==> config.mk <==
export PLATFORM = asap7
export DESIGN_NAME = pool2d_engine
export DESIGN_NICKNAME = d
export VERILOG_FILES = /design/src/rtl/pool2d_pkg.sv /design/src/rtl/pool2d_reduce.sv /design/src/rtl/pool2d_engine.sv
export SDC_FILE = /design/constraint.sdc
export NUM_CORES = 1
export LEC_CHECK = 0
export BUFFER_PORTS_ARGS = -buffer_cell BUFx2_ASAP7_75t_R
export CAP_MARGIN = 20
export CELL_PAD_IN_SITES_DETAIL_PLACEMENT = 1
export CELL_PAD_IN_SITES_GLOBAL_PLACEMENT = 1
export CORE_ASPECT_RATIO = 1.4
export CORE_MARGIN = 2.5
export CORE_UTILIZATION = 48
export CORNER = WC
export DETAILED_ROUTE_END_ITERATION = 8
export PLACE_DENSITY = 0.95
export SYNTH_ARGS = -nofsm -noshare
export SYNTH_HDL_FRONTEND = slang
export SYNTH_SLANG_ARGS = --single-unit
==> constraint.sdc <==
# times in ps, capacitances in fF
create_clock -name clk -period 2040 [get_ports clk]
set_input_delay 0 -clock clk [delete_from_list [all_inputs] [get_ports clk]]
set_output_delay 0 -clock clk [all_outputs]
set_load 0.5 [all_outputs]
==> src/rtl/pool2d_pkg.sv <==
// pool2d_pkg: FSM states, reduction-mode encodings and elaboration-time sizing
// helpers shared by pool2d_engine and pool2d_reduce.
package pool2d_pkg;

  typedef enum logic [1:0] {
    IDLE  = 2'd0,
    ACC   = 2'd1,
    WRITE = 2'd2,
    DONE  = 2'd3
  } state_e;

  localparam logic POOL_MAX = 1'b0;
  localparam logic POOL_AVG = 1'b1;

  // Ceiling log2; clog2(1) == 0.
  function automatic int clog2(input int n);
    int r;
    r = 0;
    while ((1 << r) < n) r++;
    return r;
  endfunction

  // Width for a counter or index over n values, never narrower than one bit.
  function automatic int cnt_width(input int n);
    return (clog2(n) < 1) ? 1 : clog2(n);
  endfunction

endpackage

==> src/rtl/pool2d_reduce.sv <==
// pool2d_reduce: window accumulator for pool2d_engine. Folds one element per
// enabled cycle into a running max or sum and presents the reduced window.
// Build option POOL2D_AVG_EN: when defined, a widened sum accumulator and a
// constant divider are compiled in and mode_i selects max or average; when
// undefined, only the max path exists and mode_i is ignored.
module pool2d_reduce
  import pool2d_pkg::*;
#(
  parameter int DATA_WIDTH = 4,
  parameter int NELEM      = 4
) (
  input  logic                  clk,
  input  logic                  rst,
  input  logic                  clear_i,
  input  logic                  acc_en_i,
  input  logic                  mode_i,
  input  logic [DATA_WIDTH-1:0] elem_i,
  output logic [DATA_WIDTH-1:0] result_o
);

`ifdef POOL2D_AVG_EN
  // Sum of NELEM elements needs clog2(NELEM) extra bits, so it never wraps.
  localparam int AW = DATA_WIDTH + clog2(NELEM);
`else
  localparam int AW = DATA_WIDTH;
`endif

  logic [AW-1:0] acc_q, acc_d, elem_ext;

  assign elem_ext = AW'(elem_i);

  // Next accumulator value: clear for a new window, fold one element, or hold.
  always_comb begin
    // NOTE: every always_comb output gets a default first so no path infers a latch.
    acc_d = acc_q;
    if (clear_i) begin
      acc_d = '0;
    end else if (acc_en_i) begin
`ifdef POOL2D_AVG_EN
      if (mode_i == POOL_AVG) acc_d = acc_q + elem_ext;
      else if (elem_ext > acc_q) acc_d = elem_ext;
`else
      if (elem_ext > acc_q) acc_d = elem_ext;
`endif
    end
  end

  // Accumulator register.
  always_ff @(posedge clk) begin
    // NOTE: sequential state uses non-blocking assignments so all registers update together.
    if (rst) acc_q <= '0;
    else     acc_q <= acc_d;
  end

`ifdef POOL2D_AVG_EN
  // Reduced window value; average is the floored quotient by the window area.
  always_comb begin
    result_o = DATA_WIDTH'(acc_q);
    if (mode_i == POOL_AVG) result_o = DATA_WIDTH'(acc_q / AW'(NELEM));
  end
`else
  assign result_o = acc_q;

  // Max-only build: the mode bit has no effect.
  logic unused_mode;
  assign unused_mode = (mode_i == POOL_AVG);
`endif

endmodule

==> src/rtl/pool2d_engine.sv <==
// pool2d_engine: multi-channel KxK / stride-S pooling over a captured flat
// C x H x W map, one window element per clock, max or average reduction.
// Build option POOL2D_AVG_EN enables the average path inside pool2d_reduce;
// without it mode is ignored and every run is max pooling with unchanged timing.
module pool2d_engine
  import pool2d_pkg::*;
#(
  parameter int H          = 3,
  parameter int W          = 4,
  parameter int C          = 1,
  parameter int POOL_SIZE  = 2,
  parameter int S          = 1,
  parameter int DATA_WIDTH = 4
) (
  input  logic                                    clk,
  input  logic                                    rst,
  input  logic                                    start,
  input  logic                                    mode,
  input  logic [0:DATA_WIDTH*C*H*W-1]             input_data,
  output logic [0:DATA_WIDTH*C*((H-POOL_SIZE)/S+1)*((W-POOL_SIZE)/S+1)-1] output_data,
  output logic                                    busy,
  output logic                                    done
);

  localparam int K        = POOL_SIZE;
  localparam int OUTPUT_H = (H - K) / S + 1;
  localparam int OUTPUT_W = (W - K) / S + 1;
  localparam int NWIN     = C * OUTPUT_H * OUTPUT_W;
  localparam int IN_BITS  = DATA_WIDTH * C * H * W;
  localparam int OUT_BITS = DATA_WIDTH * NWIN;

  localparam int KW  = cnt_width(K);
  localparam int CW  = cnt_width(C);
  localparam int HW  = cnt_width(OUTPUT_H);
  localparam int WW  = cnt_width(OUTPUT_W);
  localparam int IBW = cnt_width(IN_BITS);
  localparam int OBW = cnt_width(OUT_BITS);

  localparam logic [KW-1:0] K_LAST = KW'(K - 1);
  localparam logic [CW-1:0] C_LAST = CW'(C - 1);
  localparam logic [HW-1:0] I_LAST = HW'(OUTPUT_H - 1);
  localparam logic [WW-1:0] J_LAST = WW'(OUTPUT_W - 1);

  state_e state_q, state_d;
  logic [KW-1:0] kx_q, kx_d, ky_q, ky_d;
  logic [WW-1:0] j_q, j_d;
  logic [HW-1:0] i_q, i_d;
  logic [CW-1:0] c_q, c_d;
  logic          mode_q;
  logic [0:IN_BITS-1]  data_q;
  logic [0:OUT_BITS-1] out_q;

  logic capture, acc_clear, acc_en, write_en;
  logic [DATA_WIDTH-1:0] elem, result;

  int elem_idx, win_idx;
  logic [IBW-1:0] elem_bit;
  logic [OBW-1:0] win_bit;

  // Element (c, i*S+ky, j*S+kx) and output slot (c, i, j), element 0 at the MSB end.
  assign elem_idx = (int'(c_q) * H + int'(i_q) * S + int'(ky_q)) * W + int'(j_q) * S + int'(kx_q);
  assign win_idx  = (int'(c_q) * OUTPUT_H + int'(i_q)) * OUTPUT_W + int'(j_q);
  assign elem_bit = IBW'(elem_idx * DATA_WIDTH);
  assign win_bit  = OBW'(win_idx * DATA_WIDTH);
  assign elem     = data_q[elem_bit +: DATA_WIDTH];

  // Next state and scan counters; kx fastest, then ky, j, i, c.
  always_comb begin
    state_d   = state_q;
    kx_d      = kx_q;
    ky_d      = ky_q;
    j_d       = j_q;
    i_d       = i_q;
    c_d       = c_q;
    capture   = 1'b0;
    acc_clear = 1'b0;
    acc_en    = 1'b0;
    write_en  = 1'b0;
    case (state_q)
      IDLE: begin
        if (start) begin
          capture   = 1'b1;
          acc_clear = 1'b1;
          kx_d      = '0;
          ky_d      = '0;
          j_d       = '0;
          i_d       = '0;
          c_d       = '0;
          state_d   = ACC;
        end
      end
      ACC: begin
        acc_en = 1'b1;
        if (kx_q != K_LAST) begin
          kx_d = kx_q + 1'b1;
        end else begin
          kx_d = '0;
          if (ky_q != K_LAST) begin
            ky_d = ky_q + 1'b1;
          end else begin
            ky_d    = '0;
            state_d = WRITE;
          end
        end
      end
      WRITE: begin
        write_en  = 1'b1;
        acc_clear = 1'b1;
        state_d   = ACC;
        if (j_q != J_LAST) begin
          j_d = j_q + 1'b1;
        end else begin
          j_d = '0;
          if (i_q != I_LAST) begin
            i_d = i_q + 1'b1;
          end else begin
            i_d = '0;
            if (c_q != C_LAST) begin
              c_d = c_q + 1'b1;
            end else begin
              c_d     = '0;
              state_d = DONE;
            end
          end
        end
      end
      DONE:    state_d = IDLE;
      default: state_d = IDLE;
    endcase
  end

  // State, counters, captured mode and the output map; reset aborts any run.
  always_ff @(posedge clk) begin
    if (rst) begin
      state_q <= IDLE;
      kx_q    <= '0;
      ky_q    <= '0;
      j_q     <= '0;
      i_q     <= '0;
      c_q     <= '0;
      mode_q  <= POOL_MAX;
      out_q   <= '0;
    end else begin
      state_q <= state_d;
      kx_q    <= kx_d;
      ky_q    <= ky_d;
      j_q     <= j_d;
      i_q     <= i_d;
      c_q     <= c_d;
      if (capture)  mode_q <= mode;
      if (write_en) out_q[win_bit +: DATA_WIDTH] <= result;
    end
  end

  // Input snapshot taken on the accepting edge and used for the whole run.
  always_ff @(posedge clk) begin
    // NOTE: the capture register is deliberately not reset; it is only read after a capture.
    if (capture) data_q <= input_data;
  end

  pool2d_reduce #(
    .DATA_WIDTH (DATA_WIDTH),
    .NELEM      (K * K)
  ) u_reduce (
    .clk      (clk),
    .rst      (rst),
    .clear_i  (acc_clear),
    .acc_en_i (acc_en),
    .mode_i   (mode_q),
    .elem_i   (elem),
    .result_o (result)
  );

  assign output_data = out_q;
  assign busy        = (state_q == ACC) || (state_q == WRITE);
  assign done        = (state_q == DONE);

endmodule

==> results by group, run 1 <==
Floorplan
  – Initial core utilization: between 40% and 50%
  – X dimension of the die: around 15 µm
  – Die Span Y: approximately 18 µm
  – Full die area: approximately 270 µm²
  – Ports placed on the boundary: 78
  – Floorplan Core Area: ~120 µm²
  – FP Rows: 48

Route
  – Violation count after the first detailed-route iteration: around 130
  – DRC Markers: 0
  – Iteration count of the initial detailed-routing pass: 4
  – Average via count per standard cell: between 6 and 7
  – Count of nets left with antenna violations after detail routing: 0
  – Length of routed wiring on M2: 580 µm
  – Routed length on M3: 1048 µm
  – M4 wire length: around 150 µm
  – Routed vias: about 5,100
  – WL final: between 1500 and 2000 µm
  – WL per Instance: 2.388 µm

STA
  – Unrepaired setup endpoints after global routing: no
  – Aggregate negative setup slack: 0 ps
  – Timing-limited maximum frequency: approximately 1100 MHz
  – Pin slew with the least headroom to its limit: 255.1 ps
  – Post-Route Hold Slack: about 3.6 ps
  – Share of the cycle needed by the critical path after routing: between 40% and 50%
  – Final Worst Setup Slack: approximately 1100 ps
  – Max-slew violation count: 0
  – Final hold viol count: 0
  – Setup violations, final: 0
  – Clock period minus worst slack: 912.3 ps
  – Slew Limit Headroom: roughly 20%
  – Clock skew after layout: around 9 ps

Layout
  – Synth-to-layout area growth: 29.95%
  – Post-route cell area: 79.01 µm²
  – Final antenna diode count: 0
  – Share of post-route cells with drive strength above 1: about 46%
  – Fill cell count: about 1,000
  – Sequential cell area in the final layout: approximately 24 µm²
  – Final net count: 725
  – Area of the multi-input gates: 29.79 µm²
  – Most frequent cells in the layout: BUFx2_ASAP7_75t_R (228), DFFHQNx1_ASAP7_75t_R (82), AO21x1_ASAP7_75t_R (61), INVx1_ASAP7_75t_R (57), NOR2x1_ASAP7_75t_R (53)
  – Leading cell type in the layout, fill and taps excluded: BUFx2_ASAP7_75t_R

Yosys
  – Mapped Avg Cell Area: ~0.13 µm²
  – Prevailing post-synth register cell: DFFHQNx1_ASAP7_75t_R
  – Number of synthesis warnings: 1
  – Post-synthesis instance area: 60.80 µm²
  – Unique masters post-synth: 33
  – Seq/Total Area, Yosys: approximately two fifths
  – #FFs+latches synth: 83
  – Proportion of synthesized flip-flops having asynchronous set or reset: 0%
  – Number of standard cells after synthesis: around 480
  – Post-synthesis net count: ~540

Clock network
  – Number of setup buffers added after CTS: 0
  – Inserted Clock Buffers: 9
  – Level count of the clock H-tree: 3
  – Clock latency reported for the late side of the worst-skew pair: 98 ps
  – Clock transition time at the flip-flop clock pins of the worst setup and hold paths: approximately 43 ps
  – Number of sinks on the clock net: 83
  – CTS root buf: BUFx4_ASAP7_75t_R
  – Clock buffer depth: 2
  – Clock tree from TritonCTS: built

Worst setup path
  – Worst EP arrival: between 900 and 1000 ps
  – Maximum fanout count along the critical path: 33
  – Largest stage delay on the critical path: 189 ps
  – Start-to-end type of the worst setup path: register to register
  – Worst path slowest cell: DFFHQNx2_ASAP7_75t_R
  – Cell Chain, Critical Path: NOR3x2, FAx1, INVx1, AOI21x1, OA211x2, NAND2x1, AO32x1, AO22x1, AO222x2, NAND2x1, OA211x2
  – Kind of cell adding the most delay to the critical path: compound AO/OA/AOI/OAI gates
  – Depth of the worst register-to-register path: 11
  – Number of buffers and inverters on the critical path: 1
  – Critical path required time: 2115 ps
  – Crit. End Element: register
  – WP depth: 11
  – Element type at the critical path start: register

Power
  – Power density over the cells: approximately 1300 nW/µm²
  – Tot Pwr: around 110 µW
  – Worst ir drop on vdd: 0.0005237 V
  – Leakage Power: approximately 970 nW

GRT
  – Maximum number of pins on one net before global-route repair: 91
  – Remaining Overflow, GRT: 0
  – All-Layer GR Usage: ~8.1%
  – First-pass GRT wire length: about 2800 µm
  – Number of global-route vias before repair: 5,060

Place
  – Worst Setup Slack post-DPL: between 1000 and 1500 ps
  – HPWL after DPL: approximately 1000 µm
  – IO buf count: 76
  – Global placement routability congestion: 0.5534
  – Post-detailed-placement cell area: approximately 65 µm²

Outcome
  – Run status: completed

Hold path
  – Hold Crit Class: input port to register
  – Worst hold path stage count: 5

Job
  – Number of maximum-capacitance violations: 0
[state kept, by name, indices dropped and copies added (netlist names)]
| register | count |
|---|---|
| ky_q | 1 |
| j_q | 2 |
| kx_q | 1 |
| i_q | 1 |
| data_q | 48 |
| state_q | 2 |
| output_data | 24 |
| u_reduce.result_o | 4 |
[synthesized netlist by cell type (2+ instances only)]
master                instances  area, µm²
OA211x2_ASAP7_75t_R          31      3.616
BUFx2_ASAP7_75t_R            42      3.062
OA22x2_ASAP7_75t_R            2     0.2916
AND5x1_ASAP7_75t_R           10      1.166
NAND2x1_ASAP7_75t_R          35      3.062
AND2x2_ASAP7_75t_R           12      1.050
OR3x1_ASAP7_75t_R            14      1.225
BUFx6f_ASAP7_75t_R            5     0.7290
NOR2x1_ASAP7_75t_R           53      4.636
AO221x1_ASAP7_75t_R           3     0.4374
AO32x1_ASAP7_75t_R            5     0.5832
AOI211x1_ASAP7_75t_R         13      2.274
INVx1_ASAP7_75t_R            57      2.493
AOI21x1_ASAP7_75t_R           8     0.9331
OA21x2_ASAP7_75t_R           11      1.123
NAND3x1_ASAP7_75t_R           2     0.3208
OAI22x1_ASAP7_75t_R           3     0.4374
AND3x1_ASAP7_75t_R           12      1.050
OR2x2_ASAP7_75t_R             5     0.4374
AO21x1_ASAP7_75t_R           61      5.336
OR4x1_ASAP7_75t_R             3     0.3062
BUFx3_ASAP7_75t_R             3     0.2624
DFFHQNx1_ASAP7_75t_R         83      24.20
[through the flow]
step | utilization (%) | cells
final | 64.51 | 773
after detailed placement | 53.18 | 607
after global routing | 64.51 | 773
after floorplan | - | 483
after CTS | 63.08 | 749
after global placement | 53.18 | 607
[timing repair]
action	CTS	global route
hold buffers	126	24
resized for setup	0	0
endpoints found under the hold margin	66	24
[power breakdown]
part | internal (mW) | switching [mW] | total, mW
Clock | 0.0201 | 0.0151 | 0.0353
Sequential | 0.0426 | 0.00403 | 0.0469
Combinational | 0.0130 | 0.00970 | 0.0234
[worst paths after layout]
| kind | from | endpoint | slack (ps) |
|---|---|---|---|
| hold / removal | start | u_reduce.result_o[0]$_SDFFE_PP0P_ | 4 |
| setup / recovery | kx_q$_SDFFE_PP0P_ | u_reduce.result_o[1]$_SDFFE_PP0P_ | 1128 |
| hold reg to reg | output_data[22]$_SDFFE_PP0P_ | output_data[22]$_SDFFE_PP0P_ | 86 |
| setup reg to reg | kx_q$_SDFFE_PP0P_ | u_reduce.result_o[1]$_SDFFE_PP0P_ | 1128 |
[cell type report]
type,count,area share (%)
Tap cell,96,3.543
Timing Repair Buffer,229,21.22
Sequential cell,83,30.65
Inverter,57,3.156
Clock inverter,3,0.6459
Multi-Input combinational cell,292,37.70
Clock buffer,13,3.082
[per-layer routing]
| layer | share of wire [%] | vias up | global-route usage (%) |
|---|---|---|---|
| M1 | - | 1998 | - |
| M2 | 31 | 2760 | 14.08 |
| M3 | 57 | 270 | 18.90 |
| M4 | 7.9 | 56 | 3.031 |
| M5 | 3.8 | 0 | 2.779 |
| M6 | 0 | 0 | 0 |
| M7 | 0 | - | 0 |
[tightest hold or removal path, stage by stage]
cell and delay [ps]:
BUFx2_ASAP7_75t_R 19, BUFx2_ASAP7_75t_R 27, OA21x2_ASAP7_75t_R 36, OR2x2_ASAP7_75t_R 30, AOI211x1_ASAP7_75t_R 13
[kinds of logic (layout without fill, tap and decap cells)]
family	Yosys count	count (layout)	share of synthesized area [%]
buf+inv	108	302	11.20
flops	83	83	39.81
simple gates	148	148	22.47
xor+xnor	2	2	0.5276
fa+ha+maj	1	1	0.3357
compound gates	141	141	25.66
Note: power is estimated with default switching activity, not from simulation.
==> inputs of run 2 (changes only) <==
--- a/config.mk
+++ b/config.mk
@@ -11,10 +11,10 @@
 export CELL_PAD_IN_SITES_GLOBAL_PLACEMENT = 1
 export CORE_ASPECT_RATIO = 1.4
 export CORE_MARGIN = 2.5
-export CORE_UTILIZATION = 48
+export CORE_UTILIZATION = 40
 export CORNER = WC
 export DETAILED_ROUTE_END_ITERATION = 8
-export PLACE_DENSITY = 0.95
+export PLACE_DENSITY = 0.85
 export SYNTH_ARGS = -nofsm -noshare
 export SYNTH_HDL_FRONTEND = slang
 export SYNTH_SLANG_ARGS = --single-unit
==> constraint.sdc (replaced) <==
# times in ps, capacitances in fF
create_clock -name clk -period 830 [get_ports clk]
set_input_delay 0 -clock clk [delete_from_list [all_inputs] [get_ports clk]]
set_output_delay 0 -clock clk [all_outputs]
set_load 0.5 [all_outputs]
==> results by group, run 2 (synthesis results as in run 1) <==
Floorplan
  – Initial core utilization: 40.98% (-8.7 points)
  – FP Rows: 53 (+10%)
  – Floorplan Core Area: 148.4 µm² (+21%)
  – Ports placed on the boundary: 78 (unchanged)
  – Full die area: 302.0 µm² (+14%)
  – X dimension of the die: 15.42 µm (+6.3%)
  – Die Span Y: 19.59 µm (+6.9%)

Hold path
  – Hold Crit Class: input port to register
  – Startpoint of the tightest hold check path: input_data[13]
  – Worst hold path stage count: 6 (+1)

Clock network
  – Level count of the clock H-tree: 3 (unchanged)
  – Clock latency reported for the late side of the worst-skew pair: 97 ps (about the same)
  – Clock buffer depth: 2 (unchanged)
  – Number of sinks on the clock net: 83 (unchanged)
  – CTS root buf: BUFx4_ASAP7_75t_R
  – Number of setup buffers added after CTS: 0 (unchanged)
  – Number of buffers inserted for hold repair after clock tree synthesis: 129 (+2.4%)
  – Count of instances resized after the clock tree is built: 0 (unchanged)
  – Inserted Clock Buffers: 9 (unchanged)
  – Clock transition time at the flip-flop clock pins of the worst setup and hold paths: 42 ps (about the same)
  – Clock tree from TritonCTS: built

Power
  – Net switching share of the total power: 28.17% (+0.84 points)
  – Switching power of the nets: 67.82 µW (+140%)
  – Part of the power in the clock network: 29.7% (-3.7 points)
  – Proportion of power drawn by combinational gates: 23.1% (+1.0 points)
  – Power density over the cells: 3046 nW/µm² (+130%)
  – Tot Pwr: 240.7 µW (+130%)
  – Cell-internal power: 172.0 µW (+130%)
  – Relative contribution of sequential cells to total power: 47.2% (+2.8 points)
  – Worst ir drop on vdd: 0.001174 V (+120%)
  – Leakage Power: 956.6 nW (-0.90%)

Place
  – IO buf count: 76 (unchanged)
  – HPWL after DPL: 1029 µm (+3.3%)
  – Global placement routability congestion: 0.5611 (+1.4%)

Layout
  – Final antenna diode count: 0 (unchanged)
  – Largest reg by FF count: data_q
  – Flip-flop count of the largest register, all copies and words added: 48 (unchanged)
  – Leading cell type in the layout, fill and taps excluded: BUFx2_ASAP7_75t_R
  – Most frequent cells in the layout: BUFx2_ASAP7_75t_R (232), DFFHQNx1_ASAP7_75t_R (82), AO21x1_ASAP7_75t_R (61), INVx1_ASAP7_75t_R (57), NOR2x1_ASAP7_75t_R (53)
  – Synth-to-layout area growth: 29.98% (about the same)
  – Share of post-route cells with drive strength above 1: 46.26% (+0.32 points)
  – Final net count: 729 (+0.55%)

Job
  – Number of maximum-capacitance violations: 0 (unchanged)

STA
  – Timing-limited maximum frequency: 1316 MHz (+20%)
  – Unrepaired setup endpoints after global routing: no
  – Slew Limit Headroom: 18.62% (-1.7 points)
  – Share of the cycle needed by the critical path after routing: 91.56% (+47 points)
  – Aggregate negative setup slack: 0 ps (unchanged)
  – Final hold viol count: 0 (unchanged)
  – Max-slew violation count: 0 (unchanged)
  – Pin slew with the least headroom to its limit: 260.4 ps (+5.280 ps)
  – Clock skew after layout: 8.629 ps (-0.4335 ps)
  – Setup violations, final: 0 (unchanged)
  – Clock period minus worst slack: 760.0 ps (-152.4 ps)

Worst setup path
  – Start-to-end type of the worst setup path: register to register
  – Crit. End Element: register
  – Depth of the worst register-to-register path: 10 (-1)
  – Maximum fanout count along the critical path: 23 (-30%)
  – Worst EP arrival: 834 ps (-153 ps)
  – Worst reg2reg path startpoint: j_q[0]$_SDFFE_PP0P_
  – Element type at the critical path start: register
  – Crit path from: j_q[0]$_SDFFE_PP0P_
  – Critical path required time: 904 ps (-1211 ps)

Route
  – Routed vias: 4,891 (-3.8%)
  – DRC Markers: 0 (unchanged)
  – Iteration count of the initial detailed-routing pass: 4 (unchanged)
  – WL per Instance: 2.062 µm (-14%)
  – Count of nets left with antenna violations after detail routing: 0 (unchanged)
  – Violation count after the first detailed-route iteration: 90 (-30%)
  – Average via count per standard cell: 6.215 (-5.5%)
  – WL final: 1623 µm (-12%)

GRT
  – First-pass GRT wire length: 2517 µm (-9.1%)
  – Maximum number of pins on one net before global-route repair: 56 (-38%)
  – Number of global-route vias before repair: 4,917 (-2.8%)
  – All-Layer GR Usage: 6.309% (-1.8 points)
  – Remaining Overflow, GRT: 0 (unchanged)

Outcome
  – Run status: completed
-- run 2: cell count changes in the layout (fill, tap and decap cells not counted) --
cell,before,now
BUFx10_ASAP7_75t_R,1,2
CKINVDCx5p33_ASAP7_75t_R,1,0
BUFx6f_ASAP7_75t_R,1,0
BUFx5_ASAP7_75t_R,0,1
BUFx2_ASAP7_75t_R,228,232
INVx5_ASAP7_75t_R,0,1
CKINVDCx6p67_ASAP7_75t_R,0,1
BUFx24_ASAP7_75t_R,3,1
-- run 2: cell type report --
cell class	instances	area (µm²)
repair buffers	233	17.03
well taps	106	3.091
clock inverters	4	0.6415
clock buffers	12	1.764
multi-input cells	292	29.79
fillers	1090	69.34
flip-flops and latches	83	24.22
inverters	57	2.493
-- run 2: power by group through the flow --
stage	combinational [mW]	clock (mW)	sequential (mW)
2_1_floorplan	0.0361	0	0.115
3_3_place_gp	0.0386	0	0.117
3_5_place_dp	0.0396	0	0.117
4_1_cts	0.0522	0.0711	0.113
5_1_grt	0.0583	0.0743	0.114
6_report	0.0556	0.0715	0.114
-- run 2: final timing paths --
kind	to	slack [ps]
worst min register to register	output_data[17]$_SDFFE_PP0P_	86
worst max-delay path	u_reduce.result_o[1]$_SDFFE_PP0P_	70
worst max register to register	u_reduce.result_o[1]$_SDFFE_PP0P_	70
worst min-delay path	data_q[13]$_DFFE_PP_	6
-- run 2: routing by layer --
layer	track usage (%)	vias to the layer above	wire length, µm
M7	0	-	0
M6	0	0	0
M5	2.406	0	68
M4	2.345	56	113
M3	14.43	219	893
M2	11.16	2610	548
M1	-	2006	-
-- run 2: worst max-delay path, cell delays in order, from the launching register on --
cell	delay, ps
DFFHQNx1_ASAP7_75t_R	105
BUFx2_ASAP7_75t_R	90
INVx1_ASAP7_75t_R	95
OA211x2_ASAP7_75t_R	94
OR3x1_ASAP7_75t_R	46
AO221x1_ASAP7_75t_R	48
AO32x1_ASAP7_75t_R	59
OA22x2_ASAP7_75t_R	43
AO222x2_ASAP7_75t_R	74
NAND2x1_ASAP7_75t_R	34
OA211x2_ASAP7_75t_R	46
-- run 2: through the flow --
| step | cell area (µm²) | hold slack, ps | utilization [%] | instances | setup WS [ps] |
|---|---|---|---|---|---|
| 4_1_cts | 77.57 | -68.93 | 52.28 | 767 | 75.23 |
| 5_1_grt | 79.02 | 1.488 | 53.26 | 787 | 50.52 |
| 2_1_floorplan | 60.80 | 12.73 | - | 483 | 116.1 |
| 3_5_place_dp | 65.76 | 38.70 | 44.32 | 622 | 87.58 |
| 3_3_place_gp | 65.76 | 38.26 | 44.32 | 622 | 106.1 |
| 6_report | 79.02 | 6.413 | 53.26 | 787 | 70.03 |
==> inputs of run 3 (changes only) <==
--- a/config.mk
+++ b/config.mk
@@ -14,7 +14,11 @@
 export CORE_UTILIZATION = 40
 export CORNER = WC
 export DETAILED_ROUTE_END_ITERATION = 8
-export PLACE_DENSITY = 0.85
+export GPL_TIMING_DRIVEN = 0
+export HOLD_SLACK_MARGIN = 15.0
+export PLACE_DENSITY = 0.86
 export SYNTH_ARGS = -nofsm -noshare
 export SYNTH_HDL_FRONTEND = slang
+export SYNTH_HIERARCHICAL = 1
+export SYNTH_MINIMUM_KEEP_SIZE = 0
 export SYNTH_SLANG_ARGS = --single-unit
==> results by group, run 3 <==
Outcome
  – Run status: completed

Route
  – WL final: 1933 µm (+19%)
  – WL per Instance: 2.219 µm (+7.6%)
  – Average via count per standard cell: 6.072 (-2.3%)
  – Count of nets left with antenna violations after detail routing: 0 (unchanged)
  – DRC Markers: 0 (unchanged)
  – Routed vias: 5,289 (+8.1%)
  – Violation count after the first detailed-route iteration: 87 (-3.3%)
  – Iteration count of the initial detailed-routing pass: 4 (unchanged)

Hold path
  – Startpoint of the tightest hold check path: input_data[5]
  – Hold Crit Class: input port to register

Floorplan
  – Die Span Y: 19.42 µm (-0.85%)
  – Ports placed on the boundary: 78 (unchanged)
  – Full die area: 297.2 µm² (-1.6%)
  – Initial core utilization: 41.26% (+0.28 points)
  – Floorplan Core Area: 144.1 µm² (-2.9%)
  – FP Rows: 52 (-1.9%)
  – X dimension of the die: 15.30 µm (-0.77%)

Layout
  – Final antenna diode count: 0 (unchanged)
  – Flip-flop count of the largest register, all copies and words added: 48 (unchanged)
  – Leading cell type in the layout, fill and taps excluded: BUFx2_ASAP7_75t_R
  – Final standard cell count with taps included and fillers excluded: 871 (+11%)
  – Most frequent cells in the layout: BUFx2_ASAP7_75t_R (311), DFFHQNx1_ASAP7_75t_R (83), AO21x1_ASAP7_75t_R (71), NOR2x1_ASAP7_75t_R (61), INVx1_ASAP7_75t_R (43)
  – Largest reg by FF count: data_q
  – Share of post-route cells with drive strength above 1: 55.93% (+9.7 points)
  – Final net count: 817 (+12%)
  – Synth-to-layout area growth: 41.17%

Power
  – Leakage Power: 1104 nW (+15%)
  – Worst ir drop on vdd: 0.0008971 V (-24%)
  – Tot Pwr: 230.8 µW (-4.1%)
  – Power density over the cells: 2751 nW/µm² (-9.7%)

GRT
  – All-Layer GR Usage: 6.663% (+0.35 points)
  – Busiest layer in global routing: M3
  – Remaining Overflow, GRT: 0 (unchanged)
  – Global Route M2 Usage: 12.04% (+0.88 points)
  – Maximum number of pins on one net before global-route repair: 14 (-75%)
  – Global routing usage on M3: 15.24% (+0.82 points)
  – First-pass GRT wire length: 2567 µm (+2.0%)
  – Global-route track usage on M4: 2.718% (+0.37 points)
  – Number of global-route vias before repair: 5,061 (+2.9%)

STA
  – Setup violations, final: 0 (unchanged)
  – Pin slew with the least headroom to its limit: 128.1 ps (-132.3 ps)
  – Clock period minus worst slack: 804.6 ps (+44.60 ps)
  – Share of the cycle needed by the critical path after routing: 96.94% (+5.4 points)
  – Final hold viol count: 0 (unchanged)
  – Max-slew violation count: 0 (unchanged)
  – Slew Limit Headroom: 59.96% (+41 points)
  – Timing-limited maximum frequency: 1243 MHz (-5.5%)
  – Final Worst Setup Slack: 25.44 ps (-44.60 ps)
  – Aggregate negative setup slack: 0 ps (unchanged)
  – Clock skew after layout: 6.821 ps (-1.809 ps)

Worst setup path
  – Number of buffers and inverters on the critical path: 5 (+3)
  – Critical path required time: 906 ps (+2 ps)
  – Worst path slowest cell: FAx1_ASAP7_75t_R
  – Cell mode on critical path: BUFx3_ASAP7_75t_R
  – Worst reg2reg path startpoint: j_q[0]$_SDFFE_PP0P_
  – Register-to-register setup slack: 25 ps (-45 ps)
  – Cell Chain, Critical Path: BUFx3, BUFx3, OR3x1, INVx1, FAx1, INVx1, OAI21x1, AO221x1, AO32x1, BUFx3, OA22x2, AO222x2, NAND2x1, AO21x2
  – Element type at the critical path start: register
  – Maximum fanout count along the critical path: 10 (-57%)
  – Largest stage delay on the critical path: 118 ps (+13 ps)
  – Kind of cell adding the most delay to the critical path: compound AO/OA/AOI/OAI gates
  – Worst EP arrival: 881 ps (+47 ps)
  – Crit path from: j_q[0]$_SDFFE_PP0P_
  – Start-to-end type of the worst setup path: register to register
  – Crit. End Element: register

Clock network
  – Level count of the clock H-tree: 3 (unchanged)
  – Inserted Clock Buffers: 9 (unchanged)
  – Count of instances resized after the clock tree is built: 0 (unchanged)
  – Clock transition time at the flip-flop clock pins of the worst setup and hold paths: 40 ps (-3 ps)
  – Clock latency reported for the late side of the worst-skew pair: 97 ps (about the same)
  – Clock buffer depth: 2 (unchanged)
  – Number of sinks on the clock net: 83 (unchanged)
  – Clock tree from TritonCTS: built
  – CTS root buf: BUFx4_ASAP7_75t_R

Yosys
  – Number of synthesis warnings: 33 (+32)
  – Post-synthesis net count: 532 (-0.75%)
  – Number of standard cells after synthesis: 479 (-0.83%)
  – Mapped Avg Cell Area: 0.1241 µm² (-1.4%)
  – Post-synthesis instance area: 59.43 µm² (-2.3%)

Place
  – HPWL after DPL: 1093 µm (+6.3%)
  – Global placement routability congestion: 0.5272 (-6.0%)
  – Worst Setup Slack post-DPL: -64.55 ps (-152.1 ps)
  – IO buf count: 76 (unchanged)
  – Placed Cells: 659 (+5.9%)

Job
  – Number of maximum-capacitance violations: 0 (unchanged)
[run 3: worst paths after layout]
kind / endpoint / cells past startpoint
setup / recovery: u_reduce/result_o[0]$_SDFFE_PP0P_ / 14
hold / removal: data_q[5]$_DFFE_PP_ / 5
setup reg to reg: u_reduce/result_o[0]$_SDFFE_PP0P_ / 14
hold reg to reg: output_data[11]$_SDFFE_PP0P_ / 2
[run 3: what timing repair did]
action,4_1_cts,5_1_grt
endpoints found under the hold margin,55,44
pin swaps,1,0
hold buffers,136,59
setup buffers,1,2
gates cloned,0,0
setup endpoints to repair,3,3
[run 3: power breakdown]
part / internal [mW] / switching (mW)
registers: 0.105 / 0.00758
clock network: 0.0211 / 0.0329
logic: 0.0371 / 0.0265
total: 0.163 / 0.0669
[run 3: metrics by stage]
| step | util, % | hold WS, ps | instance area (µm²) |
|---|---|---|---|
| 2_1_floorplan | - | -8.678 | 59.43 |
| 3_3_place_gp | 47.21 | 36.58 | 68.00 |
| 3_5_place_dp | 47.21 | 36.92 | 68.00 |
| 4_1_cts | 55.14 | -64.86 | 79.43 |
| 5_1_grt | 58.24 | 14.30 | 83.89 |
| 6_report | 58.24 | 18.60 | 83.89 |
[run 3: worst register-to-register path, stage by stage, from the launching register on]
cell and delay (ps):
DFFHQNx1_ASAP7_75t_R 113, BUFx3_ASAP7_75t_R 59, BUFx3_ASAP7_75t_R 47, OR3x1_ASAP7_75t_R 29, INVx1_ASAP7_75t_R 17, FAx1_ASAP7_75t_R 118, INVx1_ASAP7_75t_R 57, OAI21x1_ASAP7_75t_R 26
AO221x1_ASAP7_75t_R 56, AO32x1_ASAP7_75t_R 50, BUFx3_ASAP7_75t_R 32, OA22x2_ASAP7_75t_R 39, AO222x2_ASAP7_75t_R 75, NAND2x1_ASAP7_75t_R 34, AO21x2_ASAP7_75t_R 35
[run 3: layout make-up]
class,instances,area (µm²)
fillers,1153,60.16
multi-input cells,301,29.26
flip-flops and latches,83,24.20
repair buffers,274,19.99
plain buffers,49,3.907
well taps,104,3.033
inverters,46,2.056
clock buffers,10,1.123
clock inverters,4,0.3208
[run 3: per-layer routing]
metal  vias up  wire length, µm
M3         234             1062
M1        2136                -
M2        2856              634
M4          59              146
M6           2                0
M5           2               89
M7           -                0
